**config.mk**
```make
export PLATFORM = asap7
export DESIGN_NAME = ifq_refill_ctrl
export DESIGN_NICKNAME = d
export VERILOG_FILES = /design/src/rtl/ifq_pkg.sv /design/src/rtl/ifq_pc_reg.sv /design/src/rtl/ifq_refill_ctrl.sv
export SDC_FILE = /design/constraint.sdc
export NUM_CORES = 1
export LEC_CHECK = 0
export BUFFER_PORTS_ARGS = -buffer_cell BUFx4_ASAP7_75t_R
export CAP_MARGIN = 25
export CELL_PAD_IN_SITES_DETAIL_PLACEMENT = 1
export CELL_PAD_IN_SITES_GLOBAL_PLACEMENT = 2
export CORE_UTILIZATION = 34
export CORNER = WC
export DETAILED_ROUTE_END_ITERATION = 8
export PLACE_DENSITY = 0.89
export SKIP_LAST_GASP = 1
export SLEW_MARGIN = 0
export SYNTH_ARGS = -nofsm -noshare
export SYNTH_HDL_FRONTEND = slang
export SYNTH_SLANG_ARGS = --single-unit
```
**constraint.sdc**
```tcl
# times in ps, capacitances in fF
create_clock -name clk -period 830 [get_ports clk]
set_input_delay 83 -clock clk [delete_from_list [all_inputs] [get_ports clk]]
set_output_delay 83 -clock clk [all_outputs]
set_load 2 [all_outputs]
```
**src/rtl/ifq_pkg.sv**
```systemverilog
`default_nettype none
// ==== ifq_pkg : state type and address helpers for the IFQ refill controller | rev 1.0 ====
package ifq_pkg;

  localparam int WORD_BYTES         = 4;
  localparam int WORD_SHIFT         = $clog2(WORD_BYTES);
  localparam int DEF_WORDS_PER_LINE = 4;
  localparam int LINE_OFS_W         = $clog2(DEF_WORDS_PER_LINE);
  localparam int MAX_ADDR_W         = 64;

  typedef logic [MAX_ADDR_W-1:0] addr_max_t;

  typedef enum logic [2:0] {
    IDLE  = 3'd0,
    REQ   = 3'd1,
    WAIT  = 3'd2,
    PUSH  = 3'd3,
    FLUSH = 3'd4,
    DRAIN = 3'd5
  } ifq_refill_state_t;

  // Helpers work on a wide container; callers zero-extend in and truncate out.
  function automatic addr_max_t line_base(input addr_max_t addr, input int ofs_w);
    addr_max_t mask;
    mask = {MAX_ADDR_W{1'b1}} << (ofs_w + WORD_SHIFT);
    return addr & mask;
  endfunction

  function automatic addr_max_t word_idx(input addr_max_t addr, input int ofs_w);
    addr_max_t mask;
    mask = ~({MAX_ADDR_W{1'b1}} << ofs_w);
    return (addr >> WORD_SHIFT) & mask;
  endfunction

endpackage
`default_nettype wire

```
**src/rtl/ifq_pc_reg.sv**
```systemverilog
`default_nettype none
// ==== ifq_pc_reg : fetch PC register with branch redirect and line advance | rev 1.0 ====
module ifq_pc_reg
  import ifq_pkg::*;
#(
  parameter int                ADDR_W   = 32,
  parameter int                OFS_W    = LINE_OFS_W,
  parameter logic [ADDR_W-1:0] RESET_PC = '0
) (
  input  logic              clk,
  input  logic              reset,
  input  logic              redirect,
  input  logic [ADDR_W-1:0] redirect_pc,
  input  logic              advance,
  output logic [ADDR_W-1:0] fetch_pc
);

  localparam logic [ADDR_W-1:0] LINE_BYTES = ADDR_W'(WORD_BYTES << OFS_W);
  localparam logic [ADDR_W-1:0] BYTE_MASK  = ADDR_W'(WORD_BYTES - 1);

  logic [ADDR_W-1:0] base;

  assign base = ADDR_W'(line_base(addr_max_t'(fetch_pc), OFS_W));

  // Advancing past the top line wraps to address 0 by plain modular addition.
  always_ff @(posedge clk or posedge reset) begin
    if (reset) begin
      fetch_pc <= RESET_PC;
    end else if (redirect) begin
      fetch_pc <= redirect_pc & ~BYTE_MASK;
    end else if (advance) begin
      fetch_pc <= base + LINE_BYTES;
    end
  end

endmodule
`default_nettype wire

```
**src/rtl/ifq_refill_ctrl.sv**
```systemverilog
`default_nettype none
// ==== ifq_refill_ctrl : keeps the IFQ fed from the I-cache, one line request at a time | rev 1.0 ====
module ifq_refill_ctrl
  import ifq_pkg::*;
#(
  parameter int                ADDR_W         = 32,
  parameter int                FIFO_DEPTH     = 16,
  parameter int                WORDS_PER_LINE = DEF_WORDS_PER_LINE,
  parameter logic [ADDR_W-1:0] RESET_PC       = '0
) (
  input  logic                            clk,
  input  logic                            reset,
  input  logic                            branch_valid,
  input  logic [ADDR_W-1:0]               branch_target,
  input  logic [$clog2(FIFO_DEPTH):0]     fifo_count,
  input  logic                            cache_dout_valid,
  output logic                            cache_req,
  output logic [ADDR_W-1:0]               cache_addr,
  output logic                            push_fifo,
  output logic [$clog2(WORDS_PER_LINE)-1:0] push_word_sel,
  output logic [ADDR_W-1:0]               push_pc,
  output logic                            flush_fifo,
  output logic                            busy
);

  localparam int CNT_W = $clog2(FIFO_DEPTH) + 1;
  localparam int OFS_W = $clog2(WORDS_PER_LINE);

  ifq_refill_state_t state, state_next;

  logic [ADDR_W-1:0] fetch_pc;
  logic [ADDR_W-1:0] base;
  logic [OFS_W-1:0]  start_idx;
  logic [OFS_W-1:0]  idx;
  logic [OFS_W:0]    need;
  logic [CNT_W-1:0]  free;
  logic              room;
  logic              last;
  logic              outstanding;
  logic              idx_load;
  logic              idx_inc;
  logic              advance;

  ifq_pc_reg #(
    .ADDR_W   (ADDR_W),
    .OFS_W    (OFS_W),
    .RESET_PC (RESET_PC)
  ) u_pc_reg (
    .clk         (clk),
    .reset       (reset),
    .redirect    (branch_valid),
    .redirect_pc (branch_target),
    .advance     (advance),
    .fetch_pc    (fetch_pc)
  );

  assign base      = ADDR_W'(line_base(addr_max_t'(fetch_pc), OFS_W));
  assign start_idx = OFS_W'(word_idx(addr_max_t'(fetch_pc), OFS_W));
  assign need      = (OFS_W+1)'(WORDS_PER_LINE) - {1'b0, start_idx};
  assign free      = CNT_W'(FIFO_DEPTH) - fifo_count;
  assign room      = int'(free) >= int'(need);
  assign last      = (idx == OFS_W'(WORDS_PER_LINE - 1));

  always_ff @(posedge clk or posedge reset) begin
    if (reset) begin
      state <= IDLE;
    end else begin
      state <= state_next;
    end
  end

  // A response can only follow a request, so any valid retires the single outstanding one.
  always_ff @(posedge clk or posedge reset) begin
    if (reset) begin
      outstanding <= 1'b0;
    end else if (state == REQ) begin
      outstanding <= 1'b1;
    end else if (cache_dout_valid) begin
      outstanding <= 1'b0;
    end
  end

  always_ff @(posedge clk or posedge reset) begin
    if (reset) begin
      idx <= '0;
    end else if (idx_load) begin
      idx <= start_idx;
    end else if (idx_inc) begin
      idx <= idx + 1'b1;
    end
  end

  always_comb begin
    state_next = state;
    cache_req  = 1'b0;
    push_fifo  = 1'b0;
    flush_fifo = 1'b0;
    idx_load   = 1'b0;
    idx_inc    = 1'b0;
    advance    = 1'b0;
    case (state)
      IDLE: begin
        if (room) state_next = REQ;
      end
      REQ: begin
        cache_req  = 1'b1;
        state_next = WAIT;
      end
      WAIT: begin
        if (cache_dout_valid) begin
          idx_load   = 1'b1;
          state_next = PUSH;
        end
      end
      PUSH: begin
        push_fifo = 1'b1;
        if (last) begin
          advance    = 1'b1;
          state_next = IDLE;
        end else begin
          idx_inc = 1'b1;
        end
      end
      // A response landing in the flush cycle itself already settles the request.
      FLUSH: begin
        flush_fifo = 1'b1;
        state_next = (outstanding && !cache_dout_valid) ? DRAIN : IDLE;
      end
      DRAIN: begin
        if (cache_dout_valid) state_next = IDLE;
      end
      default: state_next = IDLE;
    endcase

    if (branch_valid) begin
      state_next = FLUSH;
      push_fifo  = 1'b0;
      advance    = 1'b0;
      idx_load   = 1'b0;
      idx_inc    = 1'b0;
    end
  end

  assign cache_addr    = base;
  assign push_word_sel = push_fifo ? idx : '0;
  assign push_pc       = push_fifo ? (base + (ADDR_W'(idx) << WORD_SHIFT)) : '0;
  assign busy          = (state != IDLE);

endmodule
`default_nettype wire
```
[Word-level counts from Yosys, hierarchy flattened]
Index checks and enable logic that the tools add are counted.
Storage, ports and cells
  output and inout port bits: 70
  bits in registers: 38
  input bits: 41
  logic and storage cells: 56
Cells by class
  $lt $le $gt $ge: 1
  mux-type cells: 28
  reductions and logical operators: 8
  equal/unequal tests: 10
  add/subtract/negate cells: 5
Operators by type and width (number)
  2-to-1 mux 32 bit: 3
  adder 32 x 4 -> 32 bit: 1
  adder 32 x 5 -> 32 bit (second input constant): 1
  2-to-1 mux 3 bit: 6
  one-hot mux 3 bit (6 select lines): 1
  2-to-1 mux 1 bit: 15
  != test 3 bit (second input constant): 4
  equality test 3 x 2 -> 1 bit (second input constant): 2
  equality test 3 bit (second input constant): 2
  2-to-1 mux 2 bit: 3
  nonzero test 2 bit: 3
  greater-or-equal comparator 5 x 3 -> 1 bit: 1
  subtractor 5 bit (first input constant): 1
  AND reduction 4 bit: 1
  equality test 3 x 1 -> 1 bit (second input constant): 1
  zero test 3 bit: 1
  nonzero test 3 bit: 1
  subtractor 3 x 2 -> 3 bit (first input constant): 1
  adder 2 x 1 -> 2 bit (second input constant): 1
  equality test 2 bit (second input constant): 1
  logical AND 1 bit: 1
  zero test 1 bit: 1

[Depth between registers and ports, before layout]
Gate-level depths: netlist of the first run.
  depth after elaboration: 6
  gate-level depth with buffers: 9

[Hierarchy]
A second synthesis of the first run with hierarchy kept.
Second synthesis, totals
  cells, all modules: 338
  area total of the unflattened synthesis: 42.267 sq um
By module, submodules not included
  ifq_pc_reg: seq. area each 11.372 sq um, cells an instance 236, times used 1, area an instance 32.105 sq um
  ifq_refill_ctrl: seq. area each 2.274 sq um, cells an instance 102, times used 1, area an instance 10.162 sq um

[Least setup slack after synthesis of the first run]
OpenSTA, ideal clock, no wires.
  path kind: register -> register
  start point: reg u_pc_reg.fetch_pc[5]
  end point: reg u_pc_reg.fetch_pc[30]
  path slack: 308.8 ps
  arrival: 488.8 ps
  clock period less this slack: 521.2 ps
  setup time: 32.4 ps
  stages on the path, launching flop included: 8
  data required time: 797.6 ps
  cells stage by stage: DFFASRHQNx1 > OR4x1 > OR4x1 > BUFx3 > OR3x1 > NOR2x1 > OA211x2 > BUFx6f
Between the ends
  cells in the longest elaborated chain, start to end: 3
RTL lines
  start, declared: line ifq_pc_reg.sv:15  | output logic [ADDR_W-1:0] fetch_pc
  start signal, assigned: line ifq_pc_reg.sv:30  | fetch_pc <= redirect_pc & ~BYTE_MASK;
  start signal, assigned: line ifq_pc_reg.sv:32  | fetch_pc <= base + LINE_BYTES;
  adder 32 x 5 -> 32 bit: line ifq_pc_reg.sv:32
  2-to-1 mux 32 bit: line ifq_pc_reg.sv:31  | end else if (advance) begin
  2-to-1 mux 32 bit: line ifq_pc_reg.sv:29  | end else if (redirect) begin
Every way passes these cells. The select of a mux whose other input is x is not followed.
A chain may end at the register's enable or synchronous reset.

[Worst setup path in the final report of the first run]
  start point: reg state[2]
  end point: out push_pc[2]
Between the ends
  cells in the longest elaborated chain, start to end: 4
RTL lines
  start, declared: line ifq_refill_ctrl.sv:29  | ifq_refill_state_t state, state_next;
  start signal, assigned: line ifq_refill_ctrl.sv:68  | state <= state_next;
  equality test 3 x 2 -> 1 bit: line ifq_refill_ctrl.sv:101  | case (state)
  2-to-1 mux 1 bit: line ifq_refill_ctrl.sv:101
  2-to-1 mux 1 bit: line ifq_refill_ctrl.sv:135  | if (branch_valid) begin
  2-to-1 mux 32 bit: line ifq_refill_ctrl.sv:146  | assign push_pc = push_fifo ? (base + (ADDR_W'(idx) << WORD_SHIFT)) : '0;
  end, declared: line ifq_refill_ctrl.sv:21  | output logic [ADDR_W-1:0] push_pc,
Every way passes these cells.

==> impl_metrics.py, run 1 <==
metrics = {
    "grt": {
        "grt_overflow": 0,
        "track_usage_pct": 7.53,
        "grt_pass1_vias": 3410,
        "use_m3_pct": 14.8,
        "grt_pass1_wl_um": 1630,
        "grtUsagem4_pct": 3.10,
        "grtUsagem2_pct": 16.4,
        "grt_max_degree": 42,
        "busiest_layer": "M2",
    },
    "clock_network": {
        "cts_buffers": 5,
        "cts_setup_buffers": 0,
        "clock_latency_ps": 81,
        "cts_num_sinks": 36,
        "cts_resized": 0,
        "cts_tree": "built",
        "htreeDepth": 2,
        "root_buffer": "BUFx4",
        "clk_pin_slew_ps": 33,
        "cts_hold_buf": 0,
        "cts_buffer_depth": 2,
    },
    "placement": {
        "pre_cts_ws_ps": 264,
        "dp_hpwl_um": 799,
        "placedCellCount": 507,
        "place.port_buffers": 102,
        "placedInstanceArea_um2": 51.5,
        "gp_congestion": 0.549,
    },
    "pwr": {
        "combPwrFrac_pct": 34.1,
        "p_per_area_nw_per_um2": 2080,
        "ir_drop_v": 0.000928,
        "p_seq_share_pct": 41.4,
        "power.share.clock_pct": 24.4,
        "power.internal_mw": 0.0703,
        "p_leak_nw": 623,
        "switching_share_pct": 34.7,
        "p_switching_mw": 0.0376,
    },
    "logic_synthesis": {
        "synth_top_area_share_pct": 32.9,
        "yosysSeqAreaShare_pct": 32.9,
        "yosysTopAreaCell": "DFFASRHQNx1",
        "avgSynthCellArea_um2": 0.121,
        "synthesis.instances": 344,
        "synth_area_um2": 41.5,
        "ys_ff_latch": 36,
        "ys_types": 33,
        "yosysWarningCount": 1,
        "synth_area_leaders": "DFFASRHQNx1 33%, BUFx2 9.7%, AND2x2 8.4%",
    },
    "finish": {
        "fill_cells": 794,
        "fin_area_um2": 52.2,
        "instances_no_fill": 514,
        "antenna_cells": 0,
        "syn_to_final_growth_pct": 26.0,
        "nets": 475,
        "fin_util_pct": 43.9,
        "drive_above_1_share_pct": 41.0,
    },
    "floorplanning": {
        "design.portCount": 111,
        "dieHeight_um": 13.0,
        "start_util_pct": 34.9,
        "fp.dieArea_um2": 170,
        "design.core.area_um2": 119,
        "die_w_um": 13.0,
        "rows": 40,
    },
    "setup_path": {
        "startpoint": "state[2]$_DFFE_PP0P_",
        "startpoint_type": "register",
        "regToRegStartpoint": "u_pc_reg.fetch_pc[5]$_DFFE_PP0P_",
        "reg2reg_slack_ps": 260,
        "critPathMaxFanout": 33,
        "crit_type": "register to primary output",
        "crit_path_end": "push_pc[2]",
        "arrival_ps": 574,
        "end_kind": "primary output",
        "cp.required_ps": 747,
        "reg2reg_to": "u_pc_reg.fetch_pc[25]$_DFFE_PP0P_",
        "reg2reg_depth": 5,
    },
    "timing": {
        "worst_clock_skew_ps": 5.62,
        "period_needed_ps": 657,
        "fin_ws_ps": 173,
        "fmax_ghz": 1.52,
        "hold_violations": 0,
        "rsz0062_at_grt": "false",
        "setup_viol": 0,
        "tightest_slew_ps": 254,
        "min_period_over_period_pct": 79.1,
        "worst_slew_margin_rel_pct": 20.6,
        "setup_tns_ps": 0,
        "slew_viol_final": 0,
    },
    "route": {
        "antenna_left": 0,
        "drt_iter0_markers": 73,
        "viasPerCell": 6.65,
        "wirelength_um": 1050,
        "firstDrtPassIters": 4,
        "drc_errors": 0,
        "vias": 3420,
        "wl_per_cell_um": 2.04,
    },
    "min_path": {
        "hp-class": "input pin to register",
    },
    "job": {
        "maxCapViolations": 0,
    },
    "run_status": {
        "status": "completed",
    },
}
-- worst max-delay path: stages (launching register included) --
cell and delay [ps]:
DFFASRHQNx1 141, INVx1 51, OR3x1 58, OR2x2 48, INVx2 85, AND2x2 66, BUFx4 41
-- cells in the mapped netlist --
| cell type | instances |
|---|---|
| BUFx6f | 3 |
| AOI221x1 | 1 |
| AND3x1 | 14 |
| DFFASRHQNx1 | 36 |
| OA22x2 | 6 |
| AOI22x1 | 2 |
| OA211x2 | 4 |
| AND4x1 | 4 |
| OA21x2 | 5 |
| OR4x1 | 18 |
| TIEHIx1 | 1 |
| INVx1 | 44 |
| BUFx2 | 55 |
| AO32x1 | 4 |
| OR2x2 | 5 |
| BUFx3 | 2 |
| AND2x2 | 40 |
| AND5x1 | 3 |
| NAND2x1 | 11 |
| NOR3x1 | 2 |
| TIELOx1 | 1 |
| NAND3x1 | 2 |
| OAI21x1 | 7 |
| AO22x1 | 12 |
| OR3x1 | 12 |
| AO21x1 | 18 |
| AOI211x1 | 4 |
| AO31x2 | 1 |
| OR5x1 | 9 |
| AOI21x1 | 3 |
| OAI22x1 | 1 |
| XNOR2x2 | 4 |
| NOR2x1 | 10 |
-- area by class of cell --
class	count	area (um^2)	area share [%]
Sequential cell	36	13.6	26.1
Inverter	44	1.97	3.77
Tie cell	42	1.84	3.52
Timing Repair Buffer	103	10.5	20.1
Clock buffer	7	0.787	1.51
Tap cell	80	2.33	4.47
Multi-Input combinational cell	202	21.2	40.6
-- layer usage --
| metal | wire, um | share of wire [%] |
|---|---|---|
| M2 | 399 | 38 |
| M3 | 488 | 46 |
| M4 | 109 | 10 |
| M5 | 52 | 5.0 |
| M6 | 0 | 0 |
| M7 | 0 | 0 |
-- per-stage QoR --
stage               hold WS (ps)  total power [mW]
finish                      41.9             0.109
global route                38.3             0.113
CTS                         41.7             0.109
detailed placement           109            0.0829
global placement             107            0.0822
floorplan                   92.9            0.0736
-- layout by cell type, fill, tap and decap left out, drive strengths merged --
cell type,count
AND2,40
AO32,4
DFFASRHQN,36
NOR3,2
AO21,18
NAND3,2
OR4,18
INV,44
OR3,12
OR2,5
AND4,4
NOR2,10
NAND2,11
AOI211,4
OAI22,1
AOI221,1
AOI22,2
AO22,12
TIEHI,36
OR5,9
OA211,4
OAI21,7
AO31,1
AND3,14
AOI21,3
AND5,3
OA22,6
BUF,110
OA21,5
TIELO,6
XNOR2,4
-- worst min-delay path by stage --
stage	end	startpoint	depth (start not counted)
2_1_floorplan	u_pc_reg.fetch_pc[5]$_DFFE_PP0P_	branch_target[5]	1
3_3_place_gp	outstanding$_DFFE_PP0P_	outstanding$_DFFE_PP0P_	2
3_5_place_dp	idx[1]$_DFFE_PP0P_	u_pc_reg.fetch_pc[3]$_DFFE_PP0P_	1
4_1_cts	u_pc_reg.fetch_pc[3]$_DFFE_PP0P_	branch_target[3]	2
5_1_grt	u_pc_reg.fetch_pc[8]$_DFFE_PP0P_	branch_target[8]	2
6_report	u_pc_reg.fetch_pc[8]$_DFFE_PP0P_	branch_target[8]	2
-- kinds of logic after synthesis --
logic type,after synthesis,share of synthesized area [%]
and+or+nand+nor,130,29.7
buffers and inverters,104,15.8
AOI/OAI and AO/OA,68,19.8
DFF,36,32.9
xor gates and xnor gates,4,1.55
other,2,0.211
-- power groups by stage --
stage / registers [mW] / logic [mW] / clock network [mW]
after floorplan: 0.0431 / 0.0305 / 0
after global placement: 0.0455 / 0.0367 / 0
after detailed placement: 0.0457 / 0.0372 / 0
after CTS: 0.0449 / 0.0373 / 0.0267
after global routing: 0.0455 / 0.0391 / 0.0281
final: 0.0450 / 0.0370 / 0.0265
-- registers in the layout, indices dropped and copies added (netlist names) --
name               flops
u_pc_reg.fetch_pc     30
state                  3
outstanding            1
idx                    2
(Power assumes the default switching activity.)
==> run 2: changes to the inputs <==
Settings changed: CORE_UTILIZATION 34 to 28, PLACE_DENSITY 0.89 to 0.79.
Clock period 830 ps to 590 ps, I/O delays scaled along.
==> impl_metrics.py, run 2 (same netlist as run 1, synthesis figures left out) <==
metrics = {
    "route": {
        "viasPerCell": 6.42,
        "firstDrtPassIters": 2,
        "wl_per_cell_um": 2.04,
        "vias": 3429,
        "wirelength_um": 1090,
        "drc_errors": 0,
        "drt_iter0_markers": 76,
        "antenna_left": 0,
    },
    "timing": {
        "hold_violations": 0,
        "fin_ws_ps": 36.4,
        "slew_viol_final": 0,
        "min_period_over_period_pct": 93.8,
        "tightest_slew_ps": 247,
        "setup_viol": 0,
        "period_needed_ps": 554,
        "rsz0062_at_grt": "false",
        "worst_clock_skew_ps": 5.87,
        "fmax_ghz": 1.81,
        "setup_tns_ps": 0,
        "worst_slew_margin_rel_pct": 22.7,
    },
    "floorplanning": {
        "design.core.area_um2": 144,
        "start_util_pct": 28.9,
        "fp.dieArea_um2": 201,
        "design.portCount": 111,
        "rows": 44,
        "dieHeight_um": 14.2,
        "die_w_um": 14.2,
    },
    "finish": {
        "final_common_cell": "BUFx4",
        "nets": 486,
        "drive_above_1_share_pct": 42.6,
        "antenna_cells": 0,
        "syn_to_final_growth_pct": 28.7,
        "layout_common_cells": "107 x BUFx4, 41 x INVx1, 40 x AND2x2, 36 x DFFASRHQNx1, 36 x TIEHIx1",
        "largest-register": "u_pc_reg.fetch_pc",
        "largest_register_ffs": 30,
        "top_regs": "u_pc_reg.fetch_pc (30), state (3), idx (2)",
    },
    "clock_network": {
        "htreeDepth": 2,
        "cts_num_sinks": 36,
        "root_buffer": "BUFx4",
        "clock_latency_ps": 82,
        "cts_resized": 0,
        "cts_buffer_depth": 2,
        "cts_setup_buffers": 0,
        "cts_hold_buf": 0,
        "cts_tree": "built",
        "clk_pin_slew_ps": 38,
        "cts_buffers": 5,
    },
    "grt": {
        "track_usage_pct": 6.59,
        "grt_max_degree": 37,
        "grt_pass1_vias": 3383,
        "grt_overflow": 0,
        "grt_pass1_wl_um": 1680,
    },
    "setup_path": {
        "cp.required_ps": 531,
        "crit_type": "register to primary output",
        "critPathMaxFanout": 33,
        "startpoint_type": "register",
        "arrival_ps": 495,
        "regToRegStartpoint": "u_pc_reg.fetch_pc[10]$_DFFE_PP0P_",
        "end_kind": "primary output",
        "startpoint": "state[2]$_DFFE_PP0P_",
        "reg2reg_to": "u_pc_reg.fetch_pc[25]$_DFFE_PP0P_",
        "crit_path_end": "push_pc[2]",
        "reg2reg_depth": 5,
        "reg2reg_slack_ps": 62,
    },
    "min_path": {
        "hp-class": "input pin to register",
        "holdPathStages": 2,
    },
    "placement": {
        "pre_cts_ws_ps": 70.6,
        "dp_hpwl_um": 847,
        "gp_congestion": 0.530,
        "place.port_buffers": 102,
    },
    "pwr": {
        "p_leak_nw": 637,
        "p_per_area_nw_per_um2": 2930,
        "ir_drop_v": 0.000812,
    },
    "job": {
        "maxCapViolations": 0,
    },
    "run_status": {
        "status": "completed",
    },
}
## run 2: cell types whose count changed in the layout (fill, tap and decap cells not counted), sizes merged
cell | before | now
INV | 44 | 46
BUF | 110 | 120
## run 2: how the worst min path moves through the flow
stage                       startpoint  slack [ps]                          endpoint
2_1_floorplan         branch_target[5]          69  u_pc_reg.fetch_pc[5]$_DFFE_PP0P_
3_3_place_gp   outstanding$_DFFE_PP0P_         105           outstanding$_DFFE_PP0P_
3_5_place_dp   outstanding$_DFFE_PP0P_         106           outstanding$_DFFE_PP0P_
4_1_cts               branch_target[8]          11  u_pc_reg.fetch_pc[8]$_DFFE_PP0P_
5_1_grt               branch_target[8]           7  u_pc_reg.fetch_pc[8]$_DFFE_PP0P_
6_report              branch_target[8]          12  u_pc_reg.fetch_pc[8]$_DFFE_PP0P_
## run 2: per-layer routing
metal / wire (um) / GRT usage (%) / vias up
M7: 0 / 0 / -
M6: 0 / 0 / 0
M5: 56 / 2.10 / 2
M3: 513 / 12.9 / 181
M2: 416 / 14.4 / 1879
M1: - / - / 1303
M4: 103 / 2.68 / 64
## run 2: report_power, final
part / switching (mW) / total, mW / internal, mW
Sequential: 0.00759 / 0.0606 / 0.0529
Combinational: 0.0270 / 0.0555 / 0.0280
Clock: 0.0211 / 0.0399 / 0.0188
## run 2: area by class of cell
cell class              instances  area, um^2
fillers                       925        90.3
clock buffers                   6       0.714
inverters                      44        1.97
tie cells                      42        1.84
flip-flops and latches         36        13.6
clock inverters                 2       0.160
repair buffers                114        11.3
multi-input cells             202        21.2
well taps                      88        2.57
## run 2: stage by stage
step / hold WS [ps] / instances / total power, mW / util [%] / cell area, um^2
detailed placement: 106 / 526 / 0.118 / 36.5 / 52.5
finish: 12.2 / 534 / 0.156 / 37.1 / 53.4
CTS: 10.9 / 534 / 0.157 / 37.1 / 53.4
global route: 7.11 / 534 / 0.162 / 37.1 / 53.4
global placement: 105 / 526 / 0.117 / 36.5 / 52.5
floorplan: 68.9 / 384 / 0.103 / - / 43.2
## run 2: worst max-delay path, stage by stage (launching register included)
cell and delay [ps]:
DFFASRHQNx1 92, INVx1 31, OR3x1 51, OR2x2 46, INVx2 83, AND2x2 67
BUFx4 42
==> run 3: changes to the inputs <==
Settings changed: ABC_AREA set to 1, CORE_UTILIZATION 28 to 30, MAX_ROUTING_LAYER set to M5, PLACE_DENSITY 0.79 to 0.81.
==> impl_metrics.py, run 3 <==
metrics = {
    "pwr": {
        "power.share.clock_pct": 22.3,
        "power.internal_mw": 0.109,
        "p_seq_share_pct": 37.6,
        "ir_drop_v": 0.00109,
        "p_total_mw": 0.176,
        "switching_share_pct": 38.1,
        "p_per_area_nw_per_um2": 2850,
        "p_switching_mw": 0.0672,
        "p_leak_nw": 712,
        "combPwrFrac_pct": 40.1,
    },
    "timing": {
        "worst_slew_margin_rel_pct": 21.1,
        "worst_clock_skew_ps": 5.10,
        "setup_tns_ps": 0,
        "holdWs_ps": 11.5,
        "fmax_ghz": 1.82,
        "period_needed_ps": 548,
        "rsz0062_at_grt": "false",
        "slew_viol_final": 0,
        "tightest_slew_ps": 252,
        "hold_violations": 0,
        "min_period_over_period_pct": 92.9,
        "setup_viol": 0,
    },
    "setup_path": {
        "crit_type": "register to primary output",
        "reg2reg_depth": 7,
        "critPathMaxFanout": 31,
        "end_kind": "primary output",
        "regToRegStartpoint": "state[2]$_DFFE_PP0P_",
        "reg2reg_slack_ps": 89,
        "reg2reg_to": "u_pc_reg.fetch_pc[13]$_DFFE_PP0P_",
        "startpoint": "state[2]$_DFFE_PP0P_",
        "cp.required_ps": 531,
        "arrival_ps": 489,
        "crit_path_end": "push_pc[2]",
        "startpoint_type": "register",
    },
    "route": {
        "drc_errors": 0,
        "firstDrtPassIters": 3,
        "drt_iter0_markers": 68,
        "viasPerCell": 6.00,
        "wl_per_cell_um": 1.92,
        "antenna_left": 0,
        "vias": 3738,
        "wirelength_um": 1190,
    },
    "logic_synthesis": {
        "synthesis.instances": 424,
        "synth_top_area_share_pct": 27.4,
        "yosysTopAreaCell": "DFFASRHQNx1",
        "synth_area_um2": 49.7,
        "synth_area_leaders": "DFFASRHQNx1 27%, NAND2x1 10%, NOR2x1 9.5%",
        "synthTopCellsByCount": "58 x NAND2x1, 54 x NOR2x1, 46 x INVx1",
        "avgSynthCellArea_um2": 0.117,
        "ys_types": 34,
        "yosysWarningCount": 1,
        "synth_flop_cell": "DFFASRHQNx1",
        "yosysSeqAreaShare_pct": 27.4,
        "async_reset_ff_share_pct": 100,
        "ys_ff_latch": 36,
        "synth_most_common_cell": "NAND2x1",
    },
    "grt": {
        "track_usage_pct": 8.57,
        "grt_pass1_vias": 3798,
        "grt_pass1_wl_um": 1900,
        "grt_overflow": 0,
        "grt_max_degree": 37,
    },
    "clock_network": {
        "clk_pin_slew_ps": 33,
        "clock_latency_ps": 80,
        "cts_tree": "built",
        "root_buffer": "BUFx4",
        "cts_setup_buffers": 0,
        "htreeDepth": 2,
        "cts_buffer_depth": 2,
        "cts_num_sinks": 36,
        "cts_buffers": 5,
    },
    "floorplanning": {
        "die_w_um": 14.9,
        "dieHeight_um": 14.9,
        "start_util_pct": 30.6,
        "fp.dieArea_um2": 221,
        "design.core.area_um2": 162,
        "design.portCount": 111,
        "rows": 47,
    },
    "finish": {
        "nets": 570,
        "fill_cells": 1073,
        "largest-register": "u_pc_reg.fetch_pc",
        "final_common_cell": "BUFx4",
        "syn_to_final_growth_pct": 24.6,
        "top_regs": "u_pc_reg.fetch_pc (30), state (3), idx (2)",
        "drive_above_1_share_pct": 35.9,
        "antenna_cells": 0,
        "fin_area_um2": 62.0,
        "largest_register_ffs": 30,
        "layout_common_cells": "108 x BUFx4, 57 x NAND2x1, 54 x NOR2x1, 44 x INVx1, 37 x OAI21x1",
    },
    "placement": {
        "gp_congestion": 0.588,
        "dp_hpwl_um": 974,
        "placedInstanceArea_um2": 61.0,
        "place.port_buffers": 102,
    },
    "run_status": {
        "status": "completed",
    },
    "job": {
        "maxCapViolations": 0,
    },
    "min_path": {
        "hp-class": "input pin to register",
    },
}
-- run 3: cell count changes after synthesis, sizes merged, moves of 5 or more --
cell | before | now
NAND2 | 11 | 70
NOR2 | 10 | 57
OAI21 | 7 | 37
AOI21 | 3 | 22
OR4 | 18 | 1
BUF | 60 | 50
AO22 | 12 | 3
OR3 | 12 | 3
AND3 | 14 | 6
OAI22 | 1 | 9
OR5 | 9 | 1
AO21 | 18 | 12
INV | 44 | 49
-- run 3: metal layers --
metal / wire (um) / vias to the layer above / GRT usage [%]
M4: 47 / 75 / 1.16
M3: 573 / 157 / 13.2
M7: 0 / - / -
M5: 73 / 0 / 2.90
M6: 0 / 0 / -
M1: - / 1480 / -
M2: 500 / 2026 / 14.9
-- run 3: worst min-delay path by stage --
stage | from | to | slack (ps) | depth (start not counted)
2_1_floorplan | cache_dout_valid | outstanding$_DFFE_PP0P_ | 52 | 1
3_3_place_gp | outstanding$_DFFE_PP0P_ | outstanding$_DFFE_PP0P_ | 84 | 1
3_5_place_dp | outstanding$_DFFE_PP0P_ | outstanding$_DFFE_PP0P_ | 87 | 1
4_1_cts | branch_target[8] | u_pc_reg.fetch_pc[8]$_DFFE_PP0P_ | 10 | 3
5_1_grt | branch_target[8] | u_pc_reg.fetch_pc[8]$_DFFE_PP0P_ | 8 | 3
6_report | branch_target[8] | u_pc_reg.fetch_pc[8]$_DFFE_PP0P_ | 11 | 3
-- run 3: what timing repair did --
action | 4_1_cts | 5_1_grt
endpoints found under the setup margin | 4 | 4
gates resized for setup | 1 | 2
hold endpoints to repair | 1 | 0
hold buffers | 1 | 0
-- run 3: final cells by class --
| type | count | area, um^2 | area share, % |
|---|---|---|---|
| well taps | 94 | 2.74 | 4.42 |
| multi-input cells | 287 | 29.7 | 47.9 |
| clock buffers | 7 | 0.860 | 1.39 |
| flip-flops and latches | 36 | 13.6 | 22.0 |
| tie cells | 42 | 1.84 | 2.96 |
| repair buffers | 108 | 10.9 | 17.5 |
| inverters | 49 | 2.32 | 3.74 |
-- run 3: kinds of logic after synthesis --
| logic type | Yosys count | share of synthesized area (%) |
|---|---|---|
| compound gates | 100 | 23.5 |
| other cells | 2 | 0.176 |
| xor+xnor | 1 | 0.322 |
| buf+inv | 99 | 12.8 |
| simple gates | 186 | 35.7 |
| flops | 36 | 27.4 |
-- run 3: through the flow --
step,cells,utilization [%],setup WS (ps)
floorplan,464,-,157
global placement,615,37.5,79.2
detailed placement,615,37.5,71.6
CTS,623,38.1,11.0
global route,623,38.2,14.0
finish,623,38.2,42.0
-- run 3: critical path: stages (launching register included) --
cell and delay (ps):
DFFASRHQNx1 133, NAND2x2 52, NOR2x2 32, BUFx4 75
INVx2 35, NOR2x1 29, BUFx4 51
-- run 3: power by group through the flow --
stage	sequential [mW]	combinational, mW	clock [mW]
global placement	0.0673	0.0706	0
finish	0.0663	0.0708	0.0393
CTS	0.0664	0.0716	0.0403
detailed placement	0.0675	0.0712	0
floorplan	0.0656	0.0569	0
global route	0.0672	0.0749	0.0421
